**src/rtl/gps_pkg.sv**
```systemverilog
// Shared GPS constants and the correlator state encoding used by the
// upsampler, the correlator and the tracking-loop blocks.
package gps_pkg;

  localparam int CA_CODE_LEN = 16800;
  localparam int CA_RATE_INC = 1021613;

  typedef enum logic [1:0] {
    CORR_IDLE  = 2'd0,
    CORR_ARMED = 2'd1,
    CORR_RUN   = 2'd2
  } corr_state_t;

endpackage

```
**src/rtl/ca_corr_tap.sv**
```systemverilog
// One correlator arm: signed accumulate of +/-sample, with the period total
// (including the dump sample) captured into a result register one cycle later.
module ca_corr_tap #(
  parameter int SAMPLE_WIDTH = 4,
  parameter int ACC_WIDTH    = 20
) (
  input  logic                    clk,
  input  logic                    reset_n,
  input  logic [SAMPLE_WIDTH-1:0] i_sample,
  input  logic                    i_bit,
  input  logic                    i_load,
  input  logic                    i_add,
  input  logic                    i_dump,
  output logic [ACC_WIDTH-1:0]    o_result
);

  logic signed [ACC_WIDTH-1:0] w_ext;
  logic signed [ACC_WIDTH-1:0] w_prod;
  logic signed [ACC_WIDTH-1:0] w_sum;
  logic signed [ACC_WIDTH-1:0] r_acc;
  logic signed [ACC_WIDTH-1:0] r_result;

  assign w_ext  = {{(ACC_WIDTH-SAMPLE_WIDTH){i_sample[SAMPLE_WIDTH-1]}}, i_sample};
  assign w_prod = i_bit ? w_ext : -w_ext;
  // A period-start sample replaces the running sum, so no clear cycle is needed.
  assign w_sum  = i_load ? w_prod : (r_acc + w_prod);

  always_ff @(posedge clk or negedge reset_n) begin
    if (!reset_n) begin
      r_acc    <= '0;
      r_result <= '0;
    end else begin
      if (i_load || i_add) r_acc <= w_sum;
      if (i_dump)          r_result <= w_sum;
    end
  end

  assign o_result = r_result;

endmodule

```
**src/rtl/ca_correlator.sv**
```systemverilog
// Early/prompt/late C/A correlator over one code period; results appear one cycle
// after the last-sample dump and are held (valid/ready) until accepted, sticky overrun.
module ca_correlator
  import gps_pkg::*;
#(
  parameter int SAMPLE_WIDTH = 4,
  parameter int ACC_WIDTH    = 20,
  parameter int EL_SPACING   = 8,
  parameter int CODE_LEN     = CA_CODE_LEN
) (
  input  logic                    clk,
  input  logic                    reset_n,
  input  logic [SAMPLE_WIDTH-1:0] sample,
  input  logic                    sample_valid,
  input  logic                    code_in,
  input  logic [14:0]             code_shift,
  input  logic                    start,
  input  logic                    stop,
  output logic [ACC_WIDTH-1:0]    acc_early,
  output logic [ACC_WIDTH-1:0]    acc_prompt,
  output logic [ACC_WIDTH-1:0]    acc_late,
  output logic                    acc_valid,
  input  logic                    acc_ready,
  output logic                    overrun
);

  localparam int          DLY_LEN    = 2 * EL_SPACING;
  localparam logic [14:0] LAST_SHIFT = 15'(CODE_LEN - 1);

  corr_state_t        r_state;
  logic [DLY_LEN-1:0] r_dly;
  logic               r_vld;
  logic               r_ovr;
  logic               w_first;
  logic               w_last;
  logic               w_run_smp;
  logic               w_load;
  logic               w_add;
  logic               w_dump;

  assign w_first   = (code_shift == 15'd0);
  assign w_last    = (code_shift == LAST_SHIFT);
  // stop aborts the period outright, including a coincident dump sample.
  assign w_run_smp = sample_valid && !stop &&
                     ((r_state == CORR_RUN) || ((r_state == CORR_ARMED) && w_first));
  assign w_load    = w_run_smp && w_first;
  assign w_add     = w_run_smp && !w_first;
  assign w_dump    = w_run_smp && (r_state == CORR_RUN) && w_last;

  always_ff @(posedge clk or negedge reset_n) begin
    if (!reset_n) begin
      r_state <= CORR_IDLE;
    end else if (stop) begin
      r_state <= CORR_IDLE;
    end else begin
      case (r_state)
        CORR_IDLE:  if (start) r_state <= CORR_ARMED;
        CORR_ARMED: if (sample_valid && w_first) r_state <= CORR_RUN;
        CORR_RUN:   r_state <= CORR_RUN;
        default:    r_state <= CORR_IDLE;
      endcase
    end
  end

  always_ff @(posedge clk or negedge reset_n) begin
    if (!reset_n) begin
      r_dly <= '0;
    end else if (sample_valid) begin
      r_dly <= {r_dly[DLY_LEN-2:0], code_in};
    end
  end

  always_ff @(posedge clk or negedge reset_n) begin
    if (!reset_n) begin
      r_vld <= 1'b0;
      r_ovr <= 1'b0;
    end else begin
      if (w_dump) begin
        r_vld <= 1'b1;
        if (r_vld && !acc_ready) r_ovr <= 1'b1;
      end else if (r_vld && acc_ready) begin
        r_vld <= 1'b0;
      end
    end
  end

  ca_corr_tap #(.SAMPLE_WIDTH(SAMPLE_WIDTH), .ACC_WIDTH(ACC_WIDTH)) u_early (
    .clk(clk), .reset_n(reset_n), .i_sample(sample), .i_bit(code_in),
    .i_load(w_load), .i_add(w_add), .i_dump(w_dump), .o_result(acc_early)
  );

  ca_corr_tap #(.SAMPLE_WIDTH(SAMPLE_WIDTH), .ACC_WIDTH(ACC_WIDTH)) u_prompt (
    .clk(clk), .reset_n(reset_n), .i_sample(sample), .i_bit(r_dly[EL_SPACING-1]),
    .i_load(w_load), .i_add(w_add), .i_dump(w_dump), .o_result(acc_prompt)
  );

  ca_corr_tap #(.SAMPLE_WIDTH(SAMPLE_WIDTH), .ACC_WIDTH(ACC_WIDTH)) u_late (
    .clk(clk), .reset_n(reset_n), .i_sample(sample), .i_bit(r_dly[DLY_LEN-1]),
    .i_load(w_load), .i_add(w_add), .i_dump(w_dump), .o_result(acc_late)
  );

  assign acc_valid = r_vld;
  assign overrun   = r_ovr;

endmodule

```
**config.mk**
```make
export PLATFORM = asap7
export DESIGN_NAME = ca_correlator
export DESIGN_NICKNAME = d
export VERILOG_FILES = /design/src/rtl/gps_pkg.sv /design/src/rtl/ca_corr_tap.sv /design/src/rtl/ca_correlator.sv
export SDC_FILE = /design/constraint.sdc
export NUM_CORES = 1
export LEC_CHECK = 0
export BUFFER_PORTS_ARGS = -buffer_cell BUFx4_ASAP7_75t_R
export CORE_MARGIN = 1
export CORE_UTILIZATION = 35
export CORNER = TC
export DETAILED_ROUTE_END_ITERATION = 7
export HOLD_SLACK_MARGIN = 2.0
export PLACE_DENSITY = 0.64
export SETUP_SLACK_MARGIN = 10.0
export SLEW_MARGIN = 20
export SYNTH_ARGS = -nofsm -noshare
export SYNTH_HDL_FRONTEND = slang
export SYNTH_HIERARCHICAL = 1
export SYNTH_MINIMUM_KEEP_SIZE = 0
export SYNTH_SLANG_ARGS = --single-unit
```
**constraint.sdc**
```tcl
# times in ps, capacitances in fF
create_clock -name clk -period 1380 [get_ports clk]
set_input_delay 138 -clock clk [delete_from_list [all_inputs] [get_ports clk]]
set_output_delay 138 -clock clk [all_outputs]
set_load 1 [all_outputs]
```
After elaboration in Yosys (flattened, before gate mapping)
Index checks and enable logic that the tools add are counted.
{ "totals": {"register_bits": 140, "input_bits": 26, "out_inout_bits": 62, "wordCells": 51} }
{ "op_classes": {"addsub": 4, "eq_ne": 5, "n_mux": 12, "n_reduce_logical": 20} }
{ "ops": {"columns": ["cell", "count"], "rows": [
  ["20-bit 2-to-1 mux", 6],
  ["20-bit adder", 3],
  ["4-bit negator with 20-bit output", 1],
  ["15-bit == test, second input constant", 1],
  ["15-bit logical NOT", 1],
  ["1-bit logical AND", 10],
  ["2-bit 2-to-1 mux", 3],
  ["2-bit case mux with 3 select lines", 1],
  ["2-bit AND reduction", 2],
  ["1-bit logical NOT", 3],
  ["3-bit by 2-bit != test with 1-bit output, second input constant", 1],
  ["3-bit != test, second input constant", 1],
  ["2-bit by 1-bit == test with 1-bit output, second input constant", 1],
  ["2-bit == test, second input constant", 1],
  ["2-bit logical NOT", 1],
  ["1-bit logical OR", 2],
  ["1-bit 2-to-1 mux", 2],
  ["2-bit nonzero test", 1]
]} }

Longest topological paths before layout
Gate-level depths: netlist of the first run.
{ "logic_depth": {"ltp_word": 7, "mapped_depth": 16} }

Cells and area by module
Netlist of the first run, hierarchy kept.
{ "modules_own_cells": {"columns": ["mod", "n_inst", "cells_per_inst", "area_per_inst_um2"], "rows": [
  ["ca_corr_tap", 3, 438, 55.375],
  ["ca_correlator", 1, 99, 14.799]
]} }

Least setup slack after synthesis of the first run
OpenSTA, ideal clock, no wires.
{ "synth_timing": {"path_type": "input to register", "from": "input port sample[0]", "to": "register u_prompt.r_acc[15]", "setup_time_ps": 19.0, "arrival_time_ps": 570.1, "required_ps": 1361.0, "setup_slack_ps": 790.9, "path_stages": 15, "path_cell_list": "BUFx6f > AND2x2 > XNOR2x2 > INVx1 > FAx1 > FAx1 > INVx1 > OA221x2 > OR2x4 > AO21x2 > OR5x1 > AO21x2 > NOR2x1 > OA211x2 > AO211x2"} }
{ "synth_via": {"elab_chain_cells": 4} }
{ "synth_rtl": {"columns": ["element", "line", "source"], "rows": [
  ["from (decl)", "ca_correlator.sv:13", "input logic [SAMPLE_WIDTH-1:0] sample,"],
  ["4-bit negator with 20-bit output", "ca_corr_tap.sv:24", "assign w_prod = i_bit ? w_ext : -w_ext;"],
  ["20-bit 2-to-1 mux *", "ca_corr_tap.sv:24", null],
  ["20-bit adder", "ca_corr_tap.sv:26", "assign w_sum = i_load ? w_prod : (r_acc + w_prod);"],
  ["20-bit 2-to-1 mux *", "ca_corr_tap.sv:26", null],
  ["to (signal assigned)", "ca_corr_tap.sv:33", "if (i_load || i_add) r_acc <= w_sum;"],
  ["to (decl)", "ca_corr_tap.sv:20", "logic signed [ACC_WIDTH-1:0] r_acc;"]
]} }
Every way passes the cells marked *; elsewhere a longest branch is shown, timed or not.
A chain may end at the register's enable or synchronous reset.

Worst setup path in the final report of the first run
{ "layout_timing": {"from": "input port sample_valid", "to": "register u_late.r_result[18], in the netlist u_late/o_result[18]"} }
{ "layout_via": {"elab_chain_cells": 4, "word_cells_on_any_way": 6, "classes_between": "1 x mux; 5 x reduce/logical"} }
{ "layout_rtl": {"columns": ["element", "line", "source"], "rows": [
  ["from (decl)", "ca_correlator.sv:14", "input logic sample_valid,"],
  ["1-bit logical AND (2 in series)", "ca_correlator.sv:44", "assign w_run_smp = sample_valid && !stop &&"],
  ["1-bit logical AND", "ca_correlator.sv:46", "assign w_load = w_run_smp && w_first;"],
  ["named net w_load", "ca_correlator.sv:37", "logic w_load;"],
  ["20-bit 2-to-1 mux", "ca_corr_tap.sv:26", null],
  ["to (signal assigned)", "ca_corr_tap.sv:34", "if (i_dump) r_result <= w_sum;"],
  ["to (decl)", "ca_corr_tap.sv:21", "logic signed [ACC_WIDTH-1:0] r_result;"]
]} }
The timed path passes the listed nets, and every way through them passes these cells.

==> implementation parameters, run 1 <==
Parameter                              Value

STA
  Maximum clock frequency ... 1290 MHz
  Total negative slack for setup checks ... 0 ps
  Worst-case headroom to the max-slew limit ... 0.264
  RSZ-0062 raised after global routing ... false
  Period minus WS final ... between 700 and 800 ps
  Number of max-slew violations in the final report ... 0
  Worst Max-Slew Pin Slew ... 236 ps
  Final count of hold timing violations ... 0
  Final worst clock skew ... 9.95 ps
  Count of final setup violators ... 0
  Final worst path period share ... 0.561

Cells and area
  Number of antenna cells inserted ... 0
  Most frequent standard cell in the layout excluding fill and tap cells ... AO21x1_ASAP7_75t_R
  Area growth from synthesis to final layout ... 9.46%
  Filler Cells Inserted ... 2513
  Layout cell share with drive strength beyond 1 ... 0.258
  Multi-input gate area ... 109 um^2
  Total area of sequential cells ... between 50 and 60 um^2
  Layout net count ... 1584
  Commonest cells after routing, fill and taps aside ... AO21x1_ASAP7_75t_R, INVx1_ASAP7_75t_R, DFFASRHQNx1_ASAP7_75t_R, TIEHIx1_ASAP7_75t_R, NOR2x1_ASAP7_75t_R

Logic synthesis
  Cell type with the highest aggregate area in the netlist ... DFFASRHQNx1_ASAP7_75t_R
  Main synth FF type ... DFFASRHQNx1_ASAP7_75t_R
  Asr flop ratio synth ... 1.00
  Mapped Avg Cell Area ... 0.128 um^2
  Post-synth top area share ... 0.293
  Post-synthesis sequential element count ... 140
  Cell Area, Synth ... 181 um^2
  Number of instances in the synthesized netlist ... between 1000 and 1500
  Unique cell type count in the Yosys netlist ... 50
  Yosys Warn Count ... 35
  Dominant cells by area after synthesis ... DFFASRHQNx1_ASAP7_75t_R, AO21x1_ASAP7_75t_R, NOR2x1_ASAP7_75t_R
  Proportion of synthesized chip area in sequential cells ... 0.293

CTS
  CTS-repair resized insts ... 0
  Maximum number of buffers from clock root to sink ... 2
  Clock tree from TritonCTS ... done
  Clock transition at the register clock pins on the worst setup and hold paths after CTS ... 13 ps
  CTS H-tree depth ... 4
  Hold Buf Count CTS ... 0
  Latest clock arrival within the worst-skew pair ... 85 ps
  Setup Fix Bufs, Post-CTS ... 0
  Inserted Clock Buffers ... 17
  Clk Tree Root Cell ... BUFx8_ASAP7_75t_R
  Clock Sinks ... 140

Worst setup path
  Required time of the critical path ... 1447 ps
  Setup slack of the most critical reg-to-reg path ... a little under 700 ps
  Crit. path cell count ... 13
  Worst r2r path cells ... 12
  Startpoint of the worst-slack reg-to-reg timing path ... r_state[0]
  CP startpoint ... sample_valid
  Setup Crit Path Kind ... input port to flip-flop
  Worst-path cell with the longest stage delay ... INVx1_ASAP7_75t_R
  Cell mode on critical path ... INVx1_ASAP7_75t_R
  Largest driver fanout on the critical path ... just under 50
  Setup crit start kind ... input port
  Critical path's top delay family ... buffers and inverters
  Longest individual stage delay on the worst path ... 129 ps
  CP Buf/Inv Count ... 5
  Critical register-to-register path endpoint ... u_late/o_result[18]
  Critical path, cell by cell ... BUFx4 -> INVx1 -> OR5x1 -> OR4x1 -> INVx2 -> BUFx3 -> INVx1 -> NAND2x1 -> NOR2x1 -> AOI21x1 -> OA211x2 -> XNOR2x2 -> AO21x1
  Critical path capture point type ... flip-flop
  Worst setup path endpoint ... u_late/o_result[18]
  Arrival time at the worst endpoint ... 841 ps

Global route
  Most used routing layer ... M2
  Global route overflow ... 0
  Pin count of the biggest net entering global routing ... 115
  Vias in the first global route ... 12250
  M4 track demand over resource ... 0.0254
  Global-route wire length before repair ... 6240 um
  M3 GRT Util ... 0.161
  Tot GR Track Use ... 0.0785
  M2 routing resource usage after global routing ... 0.175

Min path
  Worst hold path class ... flip-flop to flip-flop
  Startpoint of the most critical hold path ... u_late/o_result[4]

Floorplanning
  Core Area ... 508 um^2
  Boundary Pins ... 88
  Die span in y ... 24.7 um
  Die X-Extent ... ~25 um
  Die Outline Area ... 612 um^2
  Core Rows ... 83
  Initial cell density of the core ... 0.356

Drt
  Via density per instance ... 7.78
  Final antenna-violating net count ... 0
  1st-pass router iterations ... 4
  DRC violation count after routing ... 0
  Average routed wire per standard cell ... 2.28 um
  Overall via count from detail_route ... 13471
  Number of DRC violations after detailed-routing iteration 0 ... 314
  Total length of routed wires ... 3940 um

Placed design
  Number of input and output port buffers inserted ... 87
  Final GP Congestion ... 0.561
  Estimated wirelength of the detail-placed design ... 2710 um

Pwr
  Sequential cell fraction of total power ... 0.289
  Pwr per Cell Area ... 2060 nW/um^2
  Internal power ... roughly 270 uW
  Clock Power Share ... 0.390
  Largest vdd supply drop ... 0.904 mV
  Final Total Pwr ... 408 uW
  Part of the total power dissipated in combinational logic ... 0.320
  Switching power as a share of total power ... 0.349
  Lkg Pwr ... around 0.16 uW
  Net Sw Power ... 142 uW

Run
  Max capacitance violation total ... 0

Status
  Result of the run ... completed
## stage by stage
| stage | util | cell area, um^2 | setup slack [ps] | instances | hold slack (ps) |
|---|---|---|---|---|---|
| floorplan | - | 187 | 791 | 1549 | 54.8 |
| global placement | 0.373 | 190 | 551 | 1697 | 56.6 |
| detailed placement | 0.373 | 190 | 542 | 1697 | 57.1 |
| CTS | 0.388 | 197 | 622 | 1729 | 56.7 |
| global route | 0.390 | 198 | 585 | 1731 | 58.3 |
| finish | 0.390 | 198 | 605 | 1731 | 56.2 |
## routing by layer
layer	routed length [um]	up-vias
M7	0	-
M6	0	0
M5	107	0
M4	327	105
M3	1990	719
M2	1520	7603
M1	-	5044
## power by group through the flow
stage / registers [uW] / logic (uW) / clock network [uW]
after CTS: 118 / 129 / 161
after floorplan: 113 / 125 / 0
after global routing: 118 / 136 / 166
final: 118 / 131 / 159
after global placement: 120 / 128 / 0
after detailed placement: 120 / 129 / 0
## Yosys cell counts (all sizes together), types with 24 or more instances
cell type and instances:
OA21 56, XNOR2 57, AO21 174, NOR2 108, NAND2 80, OA211 27
INV 151, AND2 64, OR3 59, AND4 41, OAI21 36, BUF 112
AOI21 41, DFFASRHQN 140, OR2 24, AND3 58, AO32 36
## how the worst min path moves through the flow
stage                     slack, ps                  end  depth (start not counted)
after detailed placement         57   u_late/o_result[4]                          1
after floorplan                  55  u_early/o_result[4]                          1
final                            56   u_late/o_result[4]                          1
after global routing             58   u_late/o_result[4]                          1
after global placement           57            r_dly[11]                          1
after CTS                        57   u_late/o_result[4]                          1
## layout make-up
| type | instances | area share |
|---|---|---|
| flip-flops and latches | 140 | 0.268 |
| tie cells | 140 | 0.0309 |
| multi-input cells | 1006 | 0.553 |
| well taps | 166 | 0.0244 |
| clock buffers | 23 | 0.0314 |
| clock inverters | 9 | 0.00574 |
| repair buffers | 96 | 0.0532 |
| inverters | 151 | 0.0334 |
## worst reg2reg max path: stages (launching register included)
cell and delay [ps]:
DFFASRHQNx1_ASAP7_75t_R 85, XOR2x2_ASAP7_75t_R 46, NAND2x1_ASAP7_75t_R 13, OR4x1_ASAP7_75t_R 44
INVx2_ASAP7_75t_R 66, BUFx3_ASAP7_75t_R 100, INVx1_ASAP7_75t_R 147, NAND2x1_ASAP7_75t_R 65
NOR2x1_ASAP7_75t_R 23, AOI21x1_ASAP7_75t_R 14, OA211x2_ASAP7_75t_R 28, XNOR2x2_ASAP7_75t_R 34
AO21x1_ASAP7_75t_R 21
## cells by family after synthesis
family,synth area share
buffers and inverters,0.100
XOR/XNOR,0.0558
AND/OR/NAND/NOR,0.260
other,0.000967
flip-flops,0.293
AO/OA/AOI/OAI,0.283
adder cells (fa/ha/maj),0.00677
## flip-flops by register name (all words and copies together), names as in the netlist
signal / flops
u_early/o_result: 20
u_early/r_acc: 20
u_late/o_result: 20
u_late/r_acc: 20
u_prompt/o_result: 20
u_prompt/r_acc: 20
r_dly: 16
r_state: 2
acc_valid: 1
overrun: 1
Power figures use the tool's default switching activity.
==> inputs of run 2 (changes only) <==
--- a/config.mk
+++ b/config.mk
@@ -5,6 +5,7 @@
 export SDC_FILE = /design/constraint.sdc
 export NUM_CORES = 1
 export LEC_CHECK = 0
+export ABC_AREA = 1
 export BUFFER_PORTS_ARGS = -buffer_cell BUFx4_ASAP7_75t_R
 export CORE_MARGIN = 1
 export CORE_UTILIZATION = 35
==> constraint.sdc (replaced) <==
# times in ps, capacitances in fF
create_clock -name clk -period 780 [get_ports clk]
set_input_delay 78 -clock clk [delete_from_list [all_inputs] [get_ports clk]]
set_output_delay 78 -clock clk [all_outputs]
set_load 1 [all_outputs]
==> run 2 against run 1 <==
  * Wire length shrank 23%
  * Die area down 10%
  * Total power grew to 3.5 times the previous value
  * Via count shrank 21%
  * Worst hold slack worse by 39 ps
  * Clock power rose by 70%
  * Count of clock-buffer cells in the layout down 3
  * Utilization grew 1.7 points
  * Clock skew increased by 2.1 ps
  * Critical path type is now flip-flop to flip-flop
  * Register-to-register slack got worse by 400 ps
  * Global-route usage shrank 0.94 points
==> implementation parameters, run 2 <==
Parameter                              Value

Status
  Result of the run ... completed

STA
  Final worst setup slack ... 279 ps (-327 ps)
  Maximum clock frequency ... 2000 MHz
  Period minus WS final ... 501 ps
  Total negative slack for setup checks ... 0 ps (unchanged)
  Worst Max-Slew Pin Slew ... 227 ps (-8.83 ps)
  Worst-case headroom to the max-slew limit ... 0.292 (+0.0276)
  Count of final setup violators ... 0 (unchanged)
  Final worst clock skew ... 12.0 ps (+2.05 ps)
  Final count of hold timing violations ... 0 (unchanged)
  Final worst path period share ... 0.643
  RSZ-0062 raised after global routing ... false
  Number of max-slew violations in the final report ... 0 (unchanged)

Drt
  Total length of routed wires ... 3040 um (-23%)
  Overall via count from detail_route ... 10670 (-21%)
  Via density per instance ... 6.49 (-17%)
  Number of DRC violations after detailed-routing iteration 0 ... 150 (-52%)
  1st-pass router iterations ... 3 (-1)
  Final antenna-violating net count ... 0 (unchanged)
  Average routed wire per standard cell ... 1.85 um (-19%)
  DRC violation count after routing ... 0 (unchanged)

Worst setup path
  Longest individual stage delay on the worst path ... 80 ps (-49 ps)
  Setup crit start kind ... flip-flop
  Critical register-to-register path endpoint ... u_prompt/o_result[16]
  Largest driver fanout on the critical path ... 20 (-59%)
  CP Buf/Inv Count ... 3 (-2)
  Critical path's top delay family ... compound AO/OA/AOI/OAI gates
  Cell mode on critical path ... AOI21x1_ASAP7_75t_R
  Critical path capture point type ... flip-flop
  Worst r2r path cells ... 14 (+2)
  Arrival time at the worst endpoint ... 555 ps (-286 ps)
  Critical path, cell by cell ... INVx1 -> AOI21x1 -> AOI21x1 -> BUFx3 -> XOR2x2 -> INVx1 -> NAND2x1 -> NOR2x1 -> AOI21x1 -> OAI21x1 -> NOR2x1 -> XOR2x1 -> AOI21x1 -> AOI21x1
  Setup slack of the most critical reg-to-reg path ... 279 ps (-401 ps)
  Worst-path cell with the longest stage delay ... AOI21x1_ASAP7_75t_R
  Startpoint of the worst-slack reg-to-reg timing path ... r_dly[7]
  Setup Crit Path Kind ... flip-flop to flip-flop
  Required time of the critical path ... 834 ps (-613 ps)

Cells and area
  Layout net count ... 1506 (-4.9%)
  Total area of sequential cells ... 53.1 um^2 (unchanged)
  Number of antenna cells inserted ... 0 (unchanged)
  Layout cell share with drive strength beyond 1 ... 0.239 (-0.0186)
  Filler Cells Inserted ... 2311 (-8.0%)
  Commonest cells after routing, fill and taps aside ... INVx1_ASAP7_75t_R, AOI21x1_ASAP7_75t_R, DFFASRHQNx1_ASAP7_75t_R, TIEHIx1_ASAP7_75t_R, NOR2x1_ASAP7_75t_R
  Area growth from synthesis to final layout ... 14.9%
  Final instance area ... 185 um^2 (-6.4%)
  Multi-input gate area ... 93.9 um^2 (-14%)
  Most frequent standard cell in the layout excluding fill and tap cells ... INVx1_ASAP7_75t_R

Logic synthesis
  Cell with the most instances after synthesis ... INVx1_ASAP7_75t_R
  Proportion of synthesized chip area in sequential cells ... 0.329 (+0.0359)
  Post-synth top area share ... 0.329 (+0.0359)
  Yosys Warn Count ... 35 (unchanged)
  Asr flop ratio synth ... 1.00 (unchanged)
  Mapped Avg Cell Area ... 0.128 um^2 (-0.40%)
  Dominant cells by area after synthesis ... DFFASRHQNx1_ASAP7_75t_R, AOI21x1_ASAP7_75t_R, NOR2x1_ASAP7_75t_R
  Cell Area, Synth ... 161 um^2 (-11%)
  Number of instances in the synthesized netlist ... 1264 (-11%)
  Cell type with the highest aggregate area in the netlist ... DFFASRHQNx1_ASAP7_75t_R
  Main synth FF type ... DFFASRHQNx1_ASAP7_75t_R
  Unique cell type count in the Yosys netlist ... 32 (-36%)
  Post-synthesis sequential element count ... 140 (unchanged)
  Commonest cells in the synthesized netlist ... INVx1_ASAP7_75t_R, AOI21x1_ASAP7_75t_R, DFFASRHQNx1_ASAP7_75t_R, NOR2x1_ASAP7_75t_R, NAND2x1_ASAP7_75t_R

Pwr
  Lkg Pwr ... 0.137 uW (-17%)
  Largest vdd supply drop ... 2.15 mV (+140%)
  Pwr per Cell Area ... 7670 nW/um^2 (+270%)

CTS
  Clock Sinks ... 140 (unchanged)
  Hold Buf Count CTS ... 0 (unchanged)
  Inserted Clock Buffers ... 17 (unchanged)
  Clock transition at the register clock pins on the worst setup and hold paths after CTS ... 13 ps (about the same)
  Maximum number of buffers from clock root to sink ... 2 (unchanged)
  Clock tree from TritonCTS ... done
  CTS-repair resized insts ... 0 (unchanged)
  Setup Fix Bufs, Post-CTS ... 0 (unchanged)
  CTS H-tree depth ... 4 (unchanged)
  Latest clock arrival within the worst-skew pair ... 86 ps (about the same)
  Clk Tree Root Cell ... BUFx8_ASAP7_75t_R

Placed design
  Estimated wirelength of the detail-placed design ... 2310 um (-15%)
  Pre-CTS setup slack ... 249 ps (-294 ps)
  Post-Place Cell Area ... 178 um^2 (-6.1%)
  Final GP Congestion ... 0.572 (+2.1%)
  Number of input and output port buffers inserted ... 87 (unchanged)

Floorplanning
  Core Rows ... 79 (-4.8%)
  Core Area ... 456 um^2 (-10%)
  Initial cell density of the core ... 0.353 (-0.00256)
  Die X-Extent ... 23.5 um (-5.2%)
  Die Outline Area ... 550 um^2 (-10%)
  Boundary Pins ... 88 (unchanged)
  Die span in y ... 23.5 um (-5.2%)

Min path
  Worst hold path class ... input port to async pin

Global route
  Pin count of the biggest net entering global routing ... 73 (-37%)
  M3 GRT Util ... 0.139 (-0.0212)
  Vias in the first global route ... 10240 (-16%)
  Most used routing layer ... M2
  Global-route wire length before repair ... 5010 um (-20%)
  M2 routing resource usage after global routing ... 0.158 (-0.0174)
  Global route overflow ... 0 (unchanged)
  Tot GR Track Use ... 0.0691 (-0.00939)
  M4 track demand over resource ... 0.0208 (-0.00458)

Run
  Max capacitance violation total ... 0 (unchanged)
-- run 2: cell type report --
type / instances / share of cell area
Multi-Input combinational cell: 848 / 0.507
Clock inverter: 11 / 0.00685
Inverter: 224 / 0.0537
Sequential cell: 140 / 0.286
Clock buffer: 20 / 0.0315
Tie cell: 140 / 0.0331
Timing Repair Buffer: 103 / 0.0567
Tap cell: 158 / 0.0249
-- run 2: cell families after synthesis --
| logic type | after synthesis | synth area share |
|---|---|---|
| compound gates | 383 | 0.258 |
| xor+xnor | 106 | 0.108 |
| fa+ha+maj | 9 | 0.0100 |
| simple gates | 350 | 0.206 |
| flops | 140 | 0.329 |
| buf+inv | 272 | 0.0871 |
| other cells | 4 | 0.00109 |
-- run 2: where the power goes --
part | leakage, uW | internal (uW) | switching [uW]
Clock | 0.0104 | 165 | 106
Combinational | 0.103 | 367 | 488
Sequential | 0.0234 | 244 | 50.1
-- run 2: metal layers --
metal  vias to the layer above  wire length, um
M7                           -                0
M6                           0                0
M5                           0               92
M4                          87              196
M3                         383             1520
M2                        6015             1230
M1                        4185                -
-- run 2: worst max path at each step --
stage,depth (start not counted),start,slack [ps],end
2_1_floorplan,15,sample[0],350,u_prompt/r_acc[13]
5_1_grt,14,r_dly[7],255,u_prompt/o_result[16]
4_1_cts,14,r_dly[7],268,u_prompt/o_result[16]
3_3_place_gp,15,sample[1],251,u_early/r_acc[19]
3_5_place_dp,15,sample[1],249,u_prompt/r_acc[16]
6_report,14,r_dly[7],279,u_prompt/o_result[16]
-- run 2: stage by stage --
| step | power, uW | hold WS [ps] | util | instances |
|---|---|---|---|---|
| detailed placement | 1150 | 56.8 | 0.391 | 1613 |
| global placement | 1150 | 55.5 | 0.390 | 1611 |
| CTS | 1430 | 13.7 | 0.406 | 1644 |
| floorplan | 1070 | 53.6 | - | 1400 |
| global route | 1480 | 17.2 | 0.406 | 1644 |
| finish | 1420 | 17.2 | 0.406 | 1644 |
==> inputs of run 3 (changes only) <==
==> constraint.sdc (replaced) <==
# times in ps, capacitances in fF
create_clock -name clk -period 510 [get_ports clk]
set_input_delay 51 -clock clk [delete_from_list [all_inputs] [get_ports clk]]
set_output_delay 51 -clock clk [all_outputs]
set_load 1 [all_outputs]
==> run 3 against run 2 <==
  * Cell count up 1.3%
  * Clock skew decreased by 4.9 ps
  * Global-route usage up 0.18 points
  * Wire length increased by 1.2%
  * Clock power increased by 56%
  * Non-clock buffer count grew 21
  * Die area did not move
  * First-iteration DRC count increased by 27%
  * Sequential cell count unchanged
  * Sequential power rose by 53%
  * Utilization is 0.59 points higher
==> implementation parameters, run 3 (synthesized netlist as in run 2, its figures left out) <==
Parameter                              Value

STA
  Period minus WS final ... 456 ps (-45.2 ps)
  Final count of hold timing violations ... 0 (unchanged)
  Final worst clock skew ... 7.06 ps (-4.95 ps)
  Total negative slack for setup checks ... 0 ps (unchanged)
  Count of final setup violators ... 0 (unchanged)
  Worst Max-Slew Pin Slew ... 138 ps (-88.4 ps)
  Maximum clock frequency ... 2190 MHz (+9.9%)
  Worst-case headroom to the max-slew limit ... 0.568 (+0.276)
  Final worst path period share ... 0.894 (+0.252)
  Number of max-slew violations in the final report ... 0 (unchanged)
  RSZ-0062 raised after global routing ... false

Cells and area
  Layout cell share with drive strength beyond 1 ... 0.250 (+0.0106)
  Final instance area ... 188 um^2 (+1.5%)
  Layout net count ... 1527 (+1.4%)
  Number of antenna cells inserted ... 0 (unchanged)
  Commonest cells after routing, fill and taps aside ... INVx1_ASAP7_75t_R, AOI21x1_ASAP7_75t_R, DFFASRHQNx1_ASAP7_75t_R, TIEHIx1_ASAP7_75t_R, NOR2x1_ASAP7_75t_R
  Area growth from synthesis to final layout ... 16.6%
  Most frequent standard cell in the layout excluding fill and tap cells ... INVx1_ASAP7_75t_R
  Core Util, Final ... 0.412 (+0.00595)

CTS
  Inserted Clock Buffers ... 17 (unchanged)
  Clock Sinks ... 140 (unchanged)
  CTS-repair resized insts ... 0 (unchanged)
  Latest clock arrival within the worst-skew pair ... 82 ps (-4 ps)
  Clk Tree Root Cell ... BUFx8_ASAP7_75t_R
  Hold Buf Count CTS ... 3 (+3)
  Clock tree from TritonCTS ... done
  Setup Fix Bufs, Post-CTS ... 0 (unchanged)
  Maximum number of buffers from clock root to sink ... 2 (unchanged)
  Clock transition at the register clock pins on the worst setup and hold paths after CTS ... 13 ps (about the same)
  CTS H-tree depth ... 4 (unchanged)

Placed design
  Final GP Congestion ... 0.565 (-1.3%)
  Post-Place Cell Area ... 180 um^2 (+0.80%)
  Number of input and output port buffers inserted ... 87 (unchanged)
  Estimated wirelength of the detail-placed design ... 2370 um (+2.7%)

Pwr
  Internal power ... 1210 uW (+56%)
  Lkg Pwr ... 0.142 uW (+3.9%)
  Switching power as a share of total power ... 0.447 (-0.00678)
  Clock Power Share ... 0.193 (+0.002)
  Pwr per Cell Area ... 11600 nW/um^2 (+51%)
  Sequential cell fraction of total power ... 0.206 (about the same)
  Final Total Pwr ... 2180 uW (+54%)
  Largest vdd supply drop ... 3.71 mV (+73%)
  Net Sw Power ... 976 uW (+51%)
  Part of the total power dissipated in combinational logic ... 0.601 (about the same)

Floorplanning
  Die Outline Area ... 550 um^2 (unchanged)
  Die span in y ... 23.5 um (unchanged)
  Initial cell density of the core ... 0.353 (unchanged)
  Core Rows ... 79 (unchanged)
  Boundary Pins ... 88 (unchanged)
  Core Area ... 456 um^2 (unchanged)
  Die X-Extent ... 23.5 um (unchanged)

Min path
  Startpoint of the most critical hold path ... sample_valid
  Worst hold path class ... input port to flip-flop

Worst setup path
  Setup crit start kind ... flip-flop
  Setup slack of the most critical reg-to-reg path ... 54 ps (-225 ps)
  Critical path's top delay family ... compound AO/OA/AOI/OAI gates
  Longest individual stage delay on the worst path ... 54 ps (-26 ps)
  Worst-path cell with the longest stage delay ... DFFASRHQNx1_ASAP7_75t_R
  Largest driver fanout on the critical path ... 7 (-65%)
  Setup Crit Path Kind ... flip-flop to flip-flop
  Required time of the critical path ... 568 ps (-265 ps)
  CP startpoint ... r_dly[7]
  Critical path, cell by cell ... INVx1 -> AOI21x1 -> OA21x2 -> AO21x1 -> FAx1 -> FAx1 -> INVx1 -> OAI21x1 -> NAND2x1 -> OAI21x1 -> XOR2x1 -> AOI21x1 -> NAND2x1 -> OA21x2
  Startpoint of the worst-slack reg-to-reg timing path ... r_dly[7]
  Arrival time at the worst endpoint ... 514 ps (-40 ps)
  Critical path capture point type ... flip-flop
  CP Buf/Inv Count ... 2 (-1)

Drt
  Via density per instance ... 6.42 (-1.1%)
  Overall via count from detail_route ... 10684 (+0.13%)
  Total length of routed wires ... 3070 um (+1.2%)
  DRC violation count after routing ... 0 (unchanged)
  Average routed wire per standard cell ... 1.84 um (-0.12%)
  Number of DRC violations after detailed-routing iteration 0 ... 190 (+27%)
  Final antenna-violating net count ... 0 (unchanged)
  1st-pass router iterations ... 3 (unchanged)

Global route
  Global route overflow ... 0 (unchanged)
  Tot GR Track Use ... 0.0709 (+0.00180)
  Global-route wire length before repair ... 5070 um (+1.2%)
  Pin count of the biggest net entering global routing ... 80 (+9.6%)
  Vias in the first global route ... 10173 (-0.65%)

Run
  Max capacitance violation total ... 0 (unchanged)

Status
  Result of the run ... completed
-- run 3: power groups by stage --
stage	clock network, uW	registers [uW]	logic (uW)
5_1_grt	444	457	1380
6_report	422	450	1310
3_5_place_dp	0	454	1320
4_1_cts	429	450	1320
2_1_floorplan	0	437	1210
3_3_place_gp	0	455	1310
-- run 3: area by class of cell --
class                      count  area, um^2
tap                          158        4.61
sequential                   140        53.1
multi-input combinational    848        93.9
fill                        2319         268
clock inverter                 8       0.685
timing repair buffer         124        13.3
clock buffer                  23        6.39
inverter                     224        9.94
tie                          140        6.12
-- run 3: routing by layer --
metal  up-vias  wire length [um]  global-route usage
M2        6040              1270               0.165
M3         338              1530               0.139
M4          69               182              0.0229
M7           -                 0                   0
M1        4237                 -                   -
M5           0                88              0.0212
M6           0                 0                   0
-- run 3: path summary, 6_finish.rpt --
path                                         to  cells after the start
setup / recovery           u_prompt/o_result[9]                     14
hold / removal                         r_dly[5]                      2
setup reg to reg           u_prompt/o_result[9]                     14
hold reg to reg                         overrun                      1
max in group asynchronous    u_prompt/r_acc[18]                      6
min in group asynchronous       u_late/r_acc[8]                      4
-- run 3: through the flow --
stage	hold slack [ps]	worst slack, ps	std cells
2_1_floorplan	29.8	93.7	1400
3_3_place_gp	55.4	39.8	1626
3_5_place_dp	56.2	33.6	1626
4_1_cts	3.59	52.9	1660
5_1_grt	9.39	27.3	1665
6_report	15.7	54.0	1665
